--- src/rtl/insn_fetch_pkg.sv ---
// Shared definitions for the instruction fetch stage: architectural widths,
// the NOP encoding presented when no instruction is live, the FIFO entry
// layout and the fetch FSM state encoding.
package insn_fetch_pkg;

    localparam int INSN_W = 32;
    localparam int ADDR_W = 32;

    localparam logic [INSN_W-1:0] NOP_INSN = 32'h6000_0000;

    typedef struct packed {
        logic [ADDR_W-1:0] pc;
        logic [INSN_W-1:0] insn;
    } fetch_entry_t;

    typedef enum logic {
        ST_BOOT = 1'b0,
        ST_RUN  = 1'b1
    } fetch_state_e;

endpackage

--- src/rtl/fetch_fifo.sv ---
// Two-entry {pc, insn} FIFO between the instruction memory and the converter.
// Ports:
//   clk, rst_n   clock, async active-low reset
//   push, wdata  write wdata at the tail
//   pop          drop the head
//   flush        empty the FIFO; wins over push and pop
//   count        current occupancy (0..2)
//   head         oldest entry; only meaningful when count != 0
module fetch_fifo
    import insn_fetch_pkg::*;
(
    input  logic         clk,
    input  logic         rst_n,
    input  logic         push,
    input  fetch_entry_t wdata,
    input  logic         pop,
    input  logic         flush,
    output logic [1:0]   count,
    output fetch_entry_t head
);

    fetch_entry_t mem_q [2];
    logic         rd_ptr_q;
    logic         wr_ptr_q;
    logic [1:0]   count_q;

    always_ff @(posedge clk or negedge rst_n) begin
        if (!rst_n) begin
            rd_ptr_q <= 1'b0;
            wr_ptr_q <= 1'b0;
            count_q  <= 2'd0;
            mem_q[0] <= '0;
            mem_q[1] <= '0;
        end else if (flush) begin
            rd_ptr_q <= 1'b0;
            wr_ptr_q <= 1'b0;
            count_q  <= 2'd0;
        end else begin
            if (push) begin
                mem_q[wr_ptr_q] <= wdata;
                wr_ptr_q        <= ~wr_ptr_q;
            end
            if (pop) begin
                rd_ptr_q <= ~rd_ptr_q;
            end
            count_q <= count_q + {1'b0, push} - {1'b0, pop};
        end
    end

    assign count = count_q;
    assign head  = mem_q[rd_ptr_q];

endmodule

--- src/rtl/insn_fetch.sv ---
// Instruction fetch stage. Issues word reads into a 1-cycle-latency
// instruction memory, buffers returned words with their PCs in a 2-entry
// FIFO and presents the FIFO head to the converter.
// Ports:
//   clk, rst_n       clock, async active-low reset
//   redirect_valid   branch redirect; flushes everything, refetches at redirect_pc
//   redirect_pc      redirect target (low two bits ignored)
//   conv_stall       converter stall; holds the presented instruction
//   imem_en          memory read request this cycle
//   imem_addr        word address = req_pc[IMEM_AW+1:2]
//   imem_rdata       read data, valid the cycle after imem_en
//   insn_valid       pc_out/insn_out carry a live instruction
//   pc_out           PC of presented instruction (last presented PC when idle)
//   insn_out         presented instruction, NOP_INSN when idle
module insn_fetch
    import insn_fetch_pkg::*;
#(
    parameter logic [ADDR_W-1:0] RESET_PC = 32'h0000_0000,
    parameter int                IMEM_AW  = 4
) (
    input  logic               clk,
    input  logic               rst_n,
    input  logic               redirect_valid,
    input  logic [ADDR_W-1:0]  redirect_pc,
    input  logic               conv_stall,
    output logic               imem_en,
    output logic [IMEM_AW-1:0] imem_addr,
    input  logic [INSN_W-1:0]  imem_rdata,
    output logic               insn_valid,
    output logic [ADDR_W-1:0]  pc_out,
    output logic [INSN_W-1:0]  insn_out
);

    fetch_state_e      state_q, state_d;
    logic [ADDR_W-1:0] req_pc_q, req_pc_d;
    logic [ADDR_W-1:0] infl_pc_q, infl_pc_d;
    logic              inflight_q, inflight_d;
    logic [ADDR_W-1:0] last_pc_q;

    logic [1:0]        fifo_count;
    fetch_entry_t      fifo_head;
    fetch_entry_t      push_data;
    logic              push, pop, issue;
    logic [2:0]        occ;

    assign insn_valid = (fifo_count != 2'd0);
    assign pop        = insn_valid && !conv_stall && !redirect_valid;
    // A response arriving this cycle is dropped if a redirect is flushing.
    assign push       = inflight_q && !redirect_valid;
    assign push_data  = '{pc: infl_pc_q, insn: imem_rdata};

    // Slots already claimed after this cycle's pop; keeps count+inflight <= 2
    // so an in-flight response always has room.
    assign occ = {1'b0, fifo_count} + {2'b00, inflight_q} - {2'b00, pop};

    always_comb begin
        state_d    = state_q;
        req_pc_d   = req_pc_q;
        infl_pc_d  = infl_pc_q;
        inflight_d = 1'b0;     // a request lives exactly one cycle
        issue      = 1'b0;
        unique case (state_q)
            ST_BOOT: state_d = ST_RUN;
            ST_RUN: begin
                if (!redirect_valid && occ < 3'd2) begin
                    issue      = 1'b1;
                    inflight_d = 1'b1;
                    infl_pc_d  = req_pc_q;
                    req_pc_d   = req_pc_q + 32'd4;
                end
            end
        endcase
        if (redirect_valid) begin
            req_pc_d = redirect_pc & 32'hFFFF_FFFC;
        end
    end

    always_ff @(posedge clk or negedge rst_n) begin
        if (!rst_n) begin
            state_q    <= ST_BOOT;
            req_pc_q   <= RESET_PC;
            infl_pc_q  <= '0;
            inflight_q <= 1'b0;
            last_pc_q  <= RESET_PC;
        end else begin
            state_q    <= state_d;
            req_pc_q   <= req_pc_d;
            infl_pc_q  <= infl_pc_d;
            inflight_q <= inflight_d;
            if (insn_valid) begin
                last_pc_q <= fifo_head.pc;
            end
        end
    end

    fetch_fifo u_fifo (
        .clk   (clk),
        .rst_n (rst_n),
        .push  (push),
        .wdata (push_data),
        .pop   (pop),
        .flush (redirect_valid),
        .count (fifo_count),
        .head  (fifo_head)
    );

    assign imem_en   = issue;
    assign imem_addr = req_pc_q[IMEM_AW+1:2];
    assign pc_out    = insn_valid ? fifo_head.pc   : last_pc_q;
    assign insn_out  = insn_valid ? fifo_head.insn : NOP_INSN;

endmodule

--- config.mk ---
export PLATFORM = asap7
export DESIGN_NAME = insn_fetch
export DESIGN_NICKNAME = d
export VERILOG_FILES = /design/src/rtl/insn_fetch_pkg.sv /design/src/rtl/fetch_fifo.sv /design/src/rtl/insn_fetch.sv
export SDC_FILE = /design/constraint.sdc
export NUM_CORES = 1
export LEC_CHECK = 0
export BUFFER_PORTS_ARGS = -buffer_cell BUFx2_ASAP7_75t_R
export CORE_MARGIN = 1
export CORE_UTILIZATION = 25
export CORNER = TC
export DETAILED_ROUTE_END_ITERATION = 7
export PLACE_DENSITY = 0.54
export SLEW_MARGIN = 10
export SYNTH_ARGS = -nofsm -noshare
export SYNTH_HDL_FRONTEND = slang
export SYNTH_SLANG_ARGS = --single-unit
export TNS_END_PERCENT = 100
--- constraint.sdc ---
# times in ps, capacitances in fF
create_clock -name clk -period 410 [get_ports clk]
set_input_delay 82 -clock clk [delete_from_list [all_inputs] [get_ports clk]]
set_output_delay 82 -clock clk [all_outputs]
set_load 5 [all_outputs]
* Word level (Yosys, flattened, before mapping) *
Cells that the tools add are included.

storage, ports and cells
  register bits after elaboration = 230
  input port bits = 68
  output and inout port bits = 70
  logic and storage cells = 59

operators by class
  add/subtract/negate cells = 5
  mux-type cells = 18
  reductions and logical operators = 15
  bitwise operators = 5
  $lt $le $gt $ge = 4

operators with widths
  kind                                                                  number
  64-bit two-way mux                                                    4
  32-bit two-way mux                                                    5
  128-bit bitwise mux                                                   1
  64-bit demux with 1-bit select                                        1
  32-bit by 3-bit adder with 32-bit output, second input constant       1
  2-bit nonzero test                                                    5
  1-bit two-way mux                                                     6
  2-bit AND reduction                                                   3
  1-bit logical AND                                                     5
  2-bit >= comparator, second input constant                            2
  1-bit inverter with 2-bit output                                      2
  2-bit by 1-bit adder with 3-bit output                                1
  3-bit by 2-bit < comparator with 1-bit output, second input constant  1
  1-bit inverter                                                        3
  3-bit by 1-bit subtractor with 3-bit output                           1
  2-bit by 1-bit adder with 2-bit output                                1
  1-bit logical NOT                                                     2
  2-bit by 1-bit < comparator with 1-bit output, second input constant  1
  2-bit two-way mux                                                     1
  2-bit by 1-bit subtractor with 2-bit output                           1

* Longest topological paths before layout *
Gate-level depths: netlist of the first run.

  word-level depth = 9
  mapped depth = 9
  mapped depth without buffers = 6

* Hierarchy *
Synthesis of the first run repeated with hierarchy kept, for this count alone.

unflattened totals
  cells, all modules = 1,140
  area total of the unflattened synthesis = 164.987 sq um

modules (own cells, without submodules)
  module      seq. area each (sq um)  cells each  times used  area each (sq um)
  fetch_fifo  50.039                  646         1           94.595
  insn_fetch  35.634                  494         1           70.392

* Worst setup path before layout of the first run *
OpenSTA, ideal clock, no wires.

  path type = input -> output
  start point = input redirect_valid
  end point = output imem_en
  data arrival time = 260.0 ps
  buffers on the path = 2
  cell stages on the path = 6
  required time = 328.0 ps
  setup slack = 68.0 ps
  cell sequence = OR2x2 AO221x1 OR3x1 BUFx2 INVx1 BUFx2

on the way
  word-level cells in the longest chain between the ends = 7

RTL lines
  element                                        RTL line                            RTL
  from (decl)                                    insn_fetch.sv:23                    input logic redirect_valid,
  1-bit logical NOT *                            insn_fetch.sv:47, insn_fetch.sv:65
  1-bit logical AND                              insn_fetch.sv:47                    assign pop = insn_valid && !conv_stall && !redirect_valid;
  3-bit by 1-bit subtractor with 3-bit output    insn_fetch.sv:54                    assign occ = {1'b0, fifo_count} + {2'b00, inflight_q} - {2'b00, pop};
  3-bit by 2-bit < comparator with 1-bit output  insn_fetch.sv:65                    if (!redirect_valid && occ < 3'd2) begin
  1-bit logical AND *                            insn_fetch.sv:65
  1-bit two-way mux *                            insn_fetch.sv:65
  1-bit two-way mux *                            insn_fetch.sv:62                    unique case (state_q)
  to (decl)                                      insn_fetch.sv:26                    output logic imem_en,

Every way passes the cells marked *; elsewhere a longest branch is shown, timed or not.

* Final worst setup path of the first run *
  start point = register u_fifo.rd_ptr_q
  end point = output pc_out[25]

on the way
  word-level cells in the longest chain between the ends = 5

RTL lines
  element                                                 RTL line          RTL
  from (decl)                                             fetch_fifo.sv:23  logic rd_ptr_q;
  from (signal assigned)                                  fetch_fifo.sv:44  rd_ptr_q <= ~rd_ptr_q;
  1-bit inverter with 2-bit output (implied by the code)  fetch_fifo.sv:51  assign head = mem_q[rd_ptr_q];
  64-bit two-way mux (implied by the code) (3 in a row)   fetch_fifo.sv:51
  32-bit two-way mux                                      --
  to (decl)                                               insn_fetch.sv:30  output logic [ADDR_W-1:0] pc_out,

Every way passes these cells. The select of a mux whose other input is x is not followed.

==> impl_metrics.toml, run 1 <==
[global_routing]
grt_first_pass_wirelength_um = 5550
grt_pass1_vias = 9808
overflow = 0
grt_use_total = 0.0579
grt_max_degree = 87

[clock_tree]
cts_max_level = 1
cts_sinks = 222
clkLatencyLatePin_ps = 84
clockBufferDepth = 3
root_buffer = "BUFx8"
numCtsBuffers = 15
clk_pin_slew_ps = 16
tritoncts = "done"

[synth]
synth.top_cells.by_count = "DFFASRHQNx1 (222), NAND2x1 (115), INVx1 (114)"
syn-instance-count = 1066
synth_top_area_share = 0.526
syn_area_um2 = 160
yosysTopAreaCell = "DFFASRHQNx1"
synth_ff_type = "DFFASRHQNx1"
synth.avg_cell_area_um2 = 0.150
synth.distinct_cells = 35
async_reset_ff_frac = 1.00
yosysWarningCount = 1
yosys-top-cells-area = "DFFASRHQNx1 (53%), NAND2x1 (6.3%), AO21x1 (6.0%)"
synth.most_common_cell = "DFFASRHQNx1"
ys_ff_latch = 222
ys_seq_area_frac = 0.526

[min_path]
worstHoldPathType = "primary input to asynchronous set/reset pin"

[placement]
port_buffers = 135
hpwl_um = 2440
place_congestion = 0.551
placed_cells = 1609
place_area_um2 = 184

[timing]
period_minus_slack_ps = 409
skew_ps = 7.25
fmax_mhz = 2450
rsz0062_at_grt = "true"
worstMarginPinSlew_ps = 220
setup_viol = 0
finalMaxSlewViolations = 0
relSlewSlack = 0.313
period_share = 0.997
worst_hold_slack_ps = 13.7
hold_viol_final = 0

[floorplanning]
ios = 138
die_h_um = 27.3
initial_core_util = 0.252
coreArea_um2 = 635
fp.dieW_um = 27.3
fp-row-count = 93
die_area_um2 = 746

[setup_path]
cp-start-kind = "register"
crit_type = "register to output pin"
cp.required_ps = 328
arrival_ps = 327
end_kind = "output pin"
crit_fanout = 34

[routing]
route.m4.wl_um = 326
m3_length_um = 1650
drt_wl_total_um = 3650
num_vias = 10700
drt_iter0_markers = 286
wl_per_cell_um = 2.23
drc_errors = 0
vias_per_cell = 6.53
wl_m2_um = 1590
ant_nets = 0
drt_pass1_iterations = 4

[cells_and_area]
fin_area_um2 = 191
diodes = 0
nets = 1467
area_delta_synth_final_pct = 19.2
final_core_util = 0.301
finalNonFillerCells = 1640
drive_gt1_frac = 0.320

[flow_run]
maxCapViolCount = 0

[pwr]
ir_drop_mv = 2.53
power_density_nw_per_um2 = 10200
total_power_uw = 1940
leakagePower_uw = 0.128

[run_status]
outcome = "finished clean"
-- per-layer routing --
layer  global-route usage  share of wire  vias to the layer above
M1                      -              -                     3959
M2                  0.147           0.43                     6172
M3                  0.110           0.45                      495
M4                 0.0178          0.089                       82
M5                 0.0106          0.025                        0
M6                      0              0                        0
M7                      0              0                        -
-- area by class of cell --
cell class                 count  area, um2
tie                          223       9.75
multi-input combinational    649       65.0
timing repair buffer         174       14.3
inverter                     114       5.09
clock buffer                  22       5.32
fill                        2939        444
sequential                   222       84.2
clock inverter                 3      0.510
tap                          233       6.79
-- repair_timing --
item,4_1_cts,5_1_grt
gates cloned,0,2
gates resized for setup,4,21
pin swaps,0,1
setup endpoints to repair,65,63
setup buffers,2,1
hold endpoints to repair,30,0
hold buffers,1,0
-- state kept, by name (all words and copies together), names as in the netlist --
signal and flops:
infl_pc_q 30, inflight_q 1, last_pc_q 32, req_pc_q 30
state_q 1, u_fifo.count 2, u_fifo.mem_q 124, u_fifo.rd_ptr_q 1
u_fifo.wr_ptr_q 1
-- power breakdown --
part	internal [uW]	switching, uW	total [uW]
sequential	790	98.1	888
clock	272	235	507
combinational	257	291	548
total	1320	624	1940
-- per-stage QoR --
| step | setup TNS [ps] | worst slack [ps] |
|---|---|---|
| 6_report | 0 | 1.43 |
| 5_1_grt | -219 | -16.3 |
| 4_1_cts | 0 | 0.190 |
| 3_5_place_dp | 0 | 59.4 |
| 3_3_place_gp | 0 | 59.5 |
| 2_1_floorplan | 0 | 68.0 |
-- worst paths after layout --
check                      slack (ps)  depth (start not counted)                        start                           end
max in group asynchronous         263                          3                        rst_n  u_fifo.mem_q[19]$_DFFE_PN0P_
setup reg to reg                   54                          5      req_pc_q[7]$_DFFE_PN0P_      req_pc_q[23]$_DFFE_PN0P_
hold / removal                     14                          2                        rst_n      req_pc_q[26]$_DFFE_PN0P_
min in group clk                   17                          2               redirect_pc[9]       req_pc_q[9]$_DFFE_PN0P_
hold reg to reg                    56                          1       last_pc_q[1]$_DFF_PN0_        last_pc_q[1]$_DFF_PN0_
setup / recovery                    1                          6  u_fifo.rd_ptr_q$_DFFE_PN0P_                    pc_out[25]
-- critical path, cell delays in order, from the launching register on --
cell         delay (ps)
DFFASRHQNx1          60
BUFx6f               26
BUFx12               31
NAND2x1              26
OA211x2              29
AO21x1               19
BUFx2                30
-- cell families after synthesis --
logic type | count (synthesis) | synth area share
AND/OR/NAND/NOR | 325 | 0.182
XOR/XNOR | 9 | 0.00902
other | 1 | 0.000273
buffers and inverters | 194 | 0.0696
AO/OA/AOI/OAI | 315 | 0.213
flip-flops | 222 | 0.526
-- cell usage in the layout (no fill, tap or decap), types with 10 or more instances in the layout --
cell | synthesis | layout
BUFx2 | 74 | 134
TIEHIx1 | 1 | 223
OA211x2 | 67 | 67
DFFASRHQNx1 | 222 | 222
BUFx3 | 2 | 30
BUFx16f | 0 | 12
OAI21x1 | 10 | 10
NOR2x1 | 43 | 43
INVx1 | 114 | 111
AND2x2 | 101 | 100
AOI21x1 | 53 | 53
AO21x1 | 110 | 110
OR4x1 | 10 | 10
OA21x2 | 53 | 53
NAND2x1 | 115 | 112
OR3x1 | 24 | 24
Note: power is estimated with default switching activity, not from simulation.
==> inputs of run 2 (changes only) <==
--- a/config.mk
+++ b/config.mk
@@ -5,12 +5,12 @@
 export SDC_FILE = /design/constraint.sdc
 export NUM_CORES = 1
 export LEC_CHECK = 0
-export BUFFER_PORTS_ARGS = -buffer_cell BUFx2_ASAP7_75t_R
+export BUFFER_PORTS_ARGS = -buffer_cell BUFx4_ASAP7_75t_R
 export CORE_MARGIN = 1
-export CORE_UTILIZATION = 25
+export CORE_UTILIZATION = 55
 export CORNER = TC
 export DETAILED_ROUTE_END_ITERATION = 7
-export PLACE_DENSITY = 0.54
+export PLACE_DENSITY = 0.88
 export SLEW_MARGIN = 10
 export SYNTH_ARGS = -nofsm -noshare
 export SYNTH_HDL_FRONTEND = slang
==> impl_metrics.toml, run 2 (synthesis gave the netlist of run 1 again) <==
[timing]
setup_viol = 4
worst_slack_ps = -3.19
rsz0062_at_grt = "true"
skew_ps = 9.40
period_share = 1.01
finalMaxSlewViolations = 0
hold_viol_final = 0
fmax_mhz = 2420
fin_tns_setup_ps = -6.08
relSlewSlack = 0.276
period_minus_slack_ps = 413
worstMarginPinSlew_ps = 232

[setup_path]
timing.rr.start = "req_pc_q[6]$_DFFE_PN0P_"
startpoint = "u_fifo.rd_ptr_q$_DFFE_PN0P_"
crit_type = "register to output pin"
critPathCapture = "pc_out[28]"
cp.required_ps = 328
setup.reg_to_reg.worst_slack_ps = 47
crit_fanout = 7
timing.rr.end = "req_pc_q[16]$_DFFE_PN0P_"
arrival_ps = 331
r2r_cells = 5
cp-start-kind = "register"
end_kind = "output pin"

[cells_and_area]
final_common_cell = "TIEHIx1"
top_register = "u_fifo.mem_q"
layout_common_cells = "TIEHIx1 (223), DFFASRHQNx1 (222), INVx1 (110)"
fill_cells = 1322
area_delta_synth_final_pct = 23.1
largest_reg_flops = 124
reg.largest.list = "u_fifo.mem_q x124, last_pc_q x32"
drive_gt1_frac = 0.342
finalNonFillerCells = 1571
nets = 1498
diodes = 0
fin_area_um2 = 197

[routing]
num_vias = 11200
vias_per_cell = 7.12
drc_errors = 0
wl_m2_um = 1060
highest_layer = "M5"
route.m4.wl_um = 472
drt_pass1_iterations = 4
ant_nets = 0
wl_per_cell_um = 2.13
m3_length_um = 1710
drt_iter0_markers = 307
drt_wl_total_um = 3350

[clock_tree]
cts_max_level = 1
clk_pin_slew_ps = 16
cts_sinks = 222
root_buffer = "BUFx4"
clockBufferDepth = 3
tritoncts = "done"
numCtsBuffers = 26
clkLatencyLatePin_ps = 99

[floorplanning]
die_area_um2 = 363
initial_core_util = 0.562
fp.dieW_um = 19.1
coreArea_um2 = 285
die_h_um = 19.1
ios = 138
fp-row-count = 62

[placement]
place_congestion = 0.560
port_buffers = 135
pre_cts_ws_ps = 49.6
hpwl_um = 2140
placed_cells = 1499
place_area_um2 = 184

[pwr]
leakagePower_uw = 0.146
ir_drop_mv = 4.55
power_density_nw_per_um2 = 10400

[run_status]
violations = "setup timing"
outcome = "finished, violations left"

[flow_run]
maxCapViolCount = 0

[global_routing]
grt_pass1_vias = 10300
grt_first_pass_wirelength_um = 5120
grt_max_degree = 99
overflow = 0
grt_use_total = 0.107

[min_path]
worstHoldPathType = "primary input to asynchronous set/reset pin"
run 2: area by class of cell:
cell class / count / area (um2) / area share
Clock buffer: 45 / 6.93 / 0.0351
Timing Repair inverter: 1 / 0.0729 / 0.000370
Timing Repair Buffer: 193 / 22.3 / 0.113
Tap cell: 124 / 3.62 / 0.0183
Multi-Input combinational cell: 649 / 65.2 / 0.331
Inverter: 114 / 5.10 / 0.0259
Sequential cell: 222 / 84.2 / 0.427
Tie cell: 223 / 9.75 / 0.0495
run 2: where the power goes:
| part | internal (uW) | leakage, uW | switching, uW |
|---|---|---|---|
| sequential | 789 | 0.0396 | 101 |
| clock | 316 | 0.00923 | 220 |
| combinational | 315 | 0.0973 | 301 |
| total | 1420 | 0.146 | 622 |
run 2: how the worst min path moves through the flow:
stage,startpoint,to,slack [ps],cells past startpoint
final,rst_n,last_pc_q[15]$_DFF_PN0_,7,2
after global routing,rst_n,last_pc_q[15]$_DFF_PN0_,5,2
after CTS,redirect_pc[14],req_pc_q[14]$_DFFE_PN0P_,9,3
after detailed placement,last_pc_q[0]$_DFF_PN0_,last_pc_q[0]$_DFF_PN0_,57,1
after global placement,last_pc_q[1]$_DFF_PN0_,last_pc_q[1]$_DFF_PN0_,56,1
after floorplan,u_fifo.mem_q[105]$_DFFE_PN0P_,u_fifo.mem_q[105]$_DFFE_PN0P_,57,1
run 2: critical path: stages, from the launching register on:
cell and delay (ps):
DFFASRHQNx1 70, BUFx6f 32, BUFx16f 26, NAND2x2 9
OA211x2 38, AO21x1 29, BUFx6f 23
run 2: stage by stage:
step / util / hold WS, ps / total power (uW)
5_1_grt: 0.692 / 4.93 / 2100
2_1_floorplan: - / 56.8 / 1320
6_report: 0.692 / 6.93 / 2040
3_3_place_gp: 0.648 / 56.1 / 1450
4_1_cts: 0.679 / 9.25 / 2000
3_5_place_dp: 0.648 / 56.7 / 1470
run 2: what timing repair did:
item,in CTS,in global routing
pin swaps,1,8
resized for setup,29,70
hold buffers,1,0
setup buffers,5,10
gates cloned,3,8
setup endpoints to repair,63,32
endpoints found under the hold margin,1,0
run 2: per-layer routing:
metal  vias up  global-route usage
M7           -                   0
M5           0              0.0249
M3         965               0.226
M6           0                   0
M2        6077               0.251
M1        4030                   -
M4         115              0.0215
==> inputs of run 3 (changes only) <==
--- a/config.mk
+++ b/config.mk
@@ -9,6 +9,7 @@
 export CORE_MARGIN = 1
 export CORE_UTILIZATION = 55
 export CORNER = TC
+export CTS_BUF_LIST = BUFx2_ASAP7_75t_R BUFx4_ASAP7_75t_R BUFx8_ASAP7_75t_R
 export DETAILED_ROUTE_END_ITERATION = 7
 export PLACE_DENSITY = 0.88
 export SLEW_MARGIN = 10
==> impl_metrics.toml, run 3 (synthesis gave the netlist of run 1 again) <==
[routing]
wl_per_cell_um = 2.12
num_vias = 11200
drt_pass1_iterations = 4
drt_iter0_markers = 300
drt_wl_total_um = 3320
vias_per_cell = 7.14
drc_errors = 0
ant_nets = 0

[pwr]
ir_drop_mv = 4.49
leakagePower_uw = 0.145
power_density_nw_per_um2 = 10300

[floorplanning]
coreArea_um2 = 285
initial_core_util = 0.562
die_area_um2 = 363
die_h_um = 19.1
fp.dieW_um = 19.1
ios = 138
fp-row-count = 62

[setup_path]
setup.reg_to_reg.worst_slack_ps = 45
cp.required_ps = 328
end_kind = "output pin"
arrival_ps = 327
cp-start-kind = "register"
crit_fanout = 8
crit_type = "register to output pin"

[cells_and_area]
layout_common_cells = "TIEHIx1 (223), DFFASRHQNx1 (222), INVx1 (110)"
final_core_util = 0.690
diodes = 0
top_register = "u_fifo.mem_q"
drive_gt1_frac = 0.341
final_common_cell = "TIEHIx1"
area_delta_synth_final_pct = 22.7
nets = 1496
largest_reg_flops = 124
reg.largest.list = "u_fifo.mem_q x124, last_pc_q x32"

[run_status]
outcome = "finished clean"

[timing]
worstMarginPinSlew_ps = 206
finalMaxSlewViolations = 0
fin_tns_setup_ps = 0
setup_viol = 0
fmax_mhz = 2440
relSlewSlack = 0.357
skew_ps = 9.48
worst_hold_slack_ps = 9.01
period_share = 0.998
period_minus_slack_ps = 409
hold_viol_final = 0
rsz0062_at_grt = "true"

[global_routing]
grt_use_total = 0.107
grt_max_degree = 99
overflow = 0
grt_pass1_vias = 10300
grt_first_pass_wirelength_um = 5120

[clock_tree]
tritoncts = "done"
root_buffer = "BUFx4"
clk_pin_slew_ps = 16
clkLatencyLatePin_ps = 100
cts_sinks = 222
clockBufferDepth = 3
numCtsBuffers = 26
cts_max_level = 1

[min_path]
worstHoldPathType = "primary input to asynchronous set/reset pin"

[flow_run]
maxCapViolCount = 0

[placement]
port_buffers = 135
hpwl_um = 2140
place_congestion = 0.560
==> run 3: critical path: stages, from the launching register on <==
cell and delay (ps):
DFFASRHQNx1 67, BUFx6f 31, BUFx16f 26, NAND2x2 9, OA211x2 38, AO21x1 29
BUFx6f 23
==> run 3: through the flow <==
stage / worst slack, ps / cells / cell area [um2] / total power [uW]
floorplan: 68.0 / 1288 / 170 / 1320
global placement: 49.7 / 1499 / 184 / 1450
detailed placement: 49.6 / 1499 / 184 / 1470
CTS: 0.0657 / 1553 / 193 / 1970
global route: -8.10 / 1569 / 196 / 2070
finish: 0.789 / 1569 / 196 / 2010
==> run 3: final cells by class <==
type                    instances  area [um2]
clock buffers                  42        6.31
clock inverters                 3       0.175
repair inverters                1      0.0729
fillers                      1329        88.4
inverters                     114        5.10
well taps                     124        3.62
multi-input cells             649        65.2
flip-flops and latches        222        84.2
repair buffers                191        22.0
tie cells                     223        9.75
==> run 3: metal layers <==
metal / vias up / wire length [um] / track usage / part of all wire
M1: 4026 / - / - / -
M2: 6130 / 1060 / 0.250 / 0.32
M3: 925 / 1700 / 0.226 / 0.51
M4: 119 / 457 / 0.0217 / 0.14
M5: 0 / 108 / 0.0249 / 0.033
M6: 0 / 0 / 0 / 0
M7: - / 0 / 0 / 0
==> run 3: worst paths after layout <==
check                                             from                       end  depth (start not counted)
max                        u_fifo.rd_ptr_q$_DFFE_PN0P_                pc_out[28]                          6
min                                              rst_n   last_pc_q[15]$_DFF_PN0_                          2
max reg2reg                    req_pc_q[6]$_DFFE_PN0P_  req_pc_q[16]$_DFFE_PN0P_                          5
min reg2reg                     last_pc_q[0]$_DFF_PN0_    last_pc_q[0]$_DFF_PN0_                          1
max in group asynchronous                        rst_n    last_pc_q[3]$_DFF_PN0_                          3
min in group clk                       redirect_pc[27]  req_pc_q[27]$_DFFE_PN0P_                          3
==> run 3: power by group <==
group | total, uW | switching (uW) | internal (uW) | leakage (uW)
sequential | 891 | 101 | 789 | 0.0396
clock | 507 | 220 | 287 | 0.00846
combinational | 617 | 300 | 316 | 0.0965
==> run 3: what timing repair did <==
item | CTS | global route
cloned | 3 | 8
endpoints found under the hold margin | 1 | 0
gates resized for setup | 29 | 69
setup buffers | 5 | 8
hold buffers | 1 | 0
pin swaps | 1 | 7
setup endpoints to repair | 63 | 32
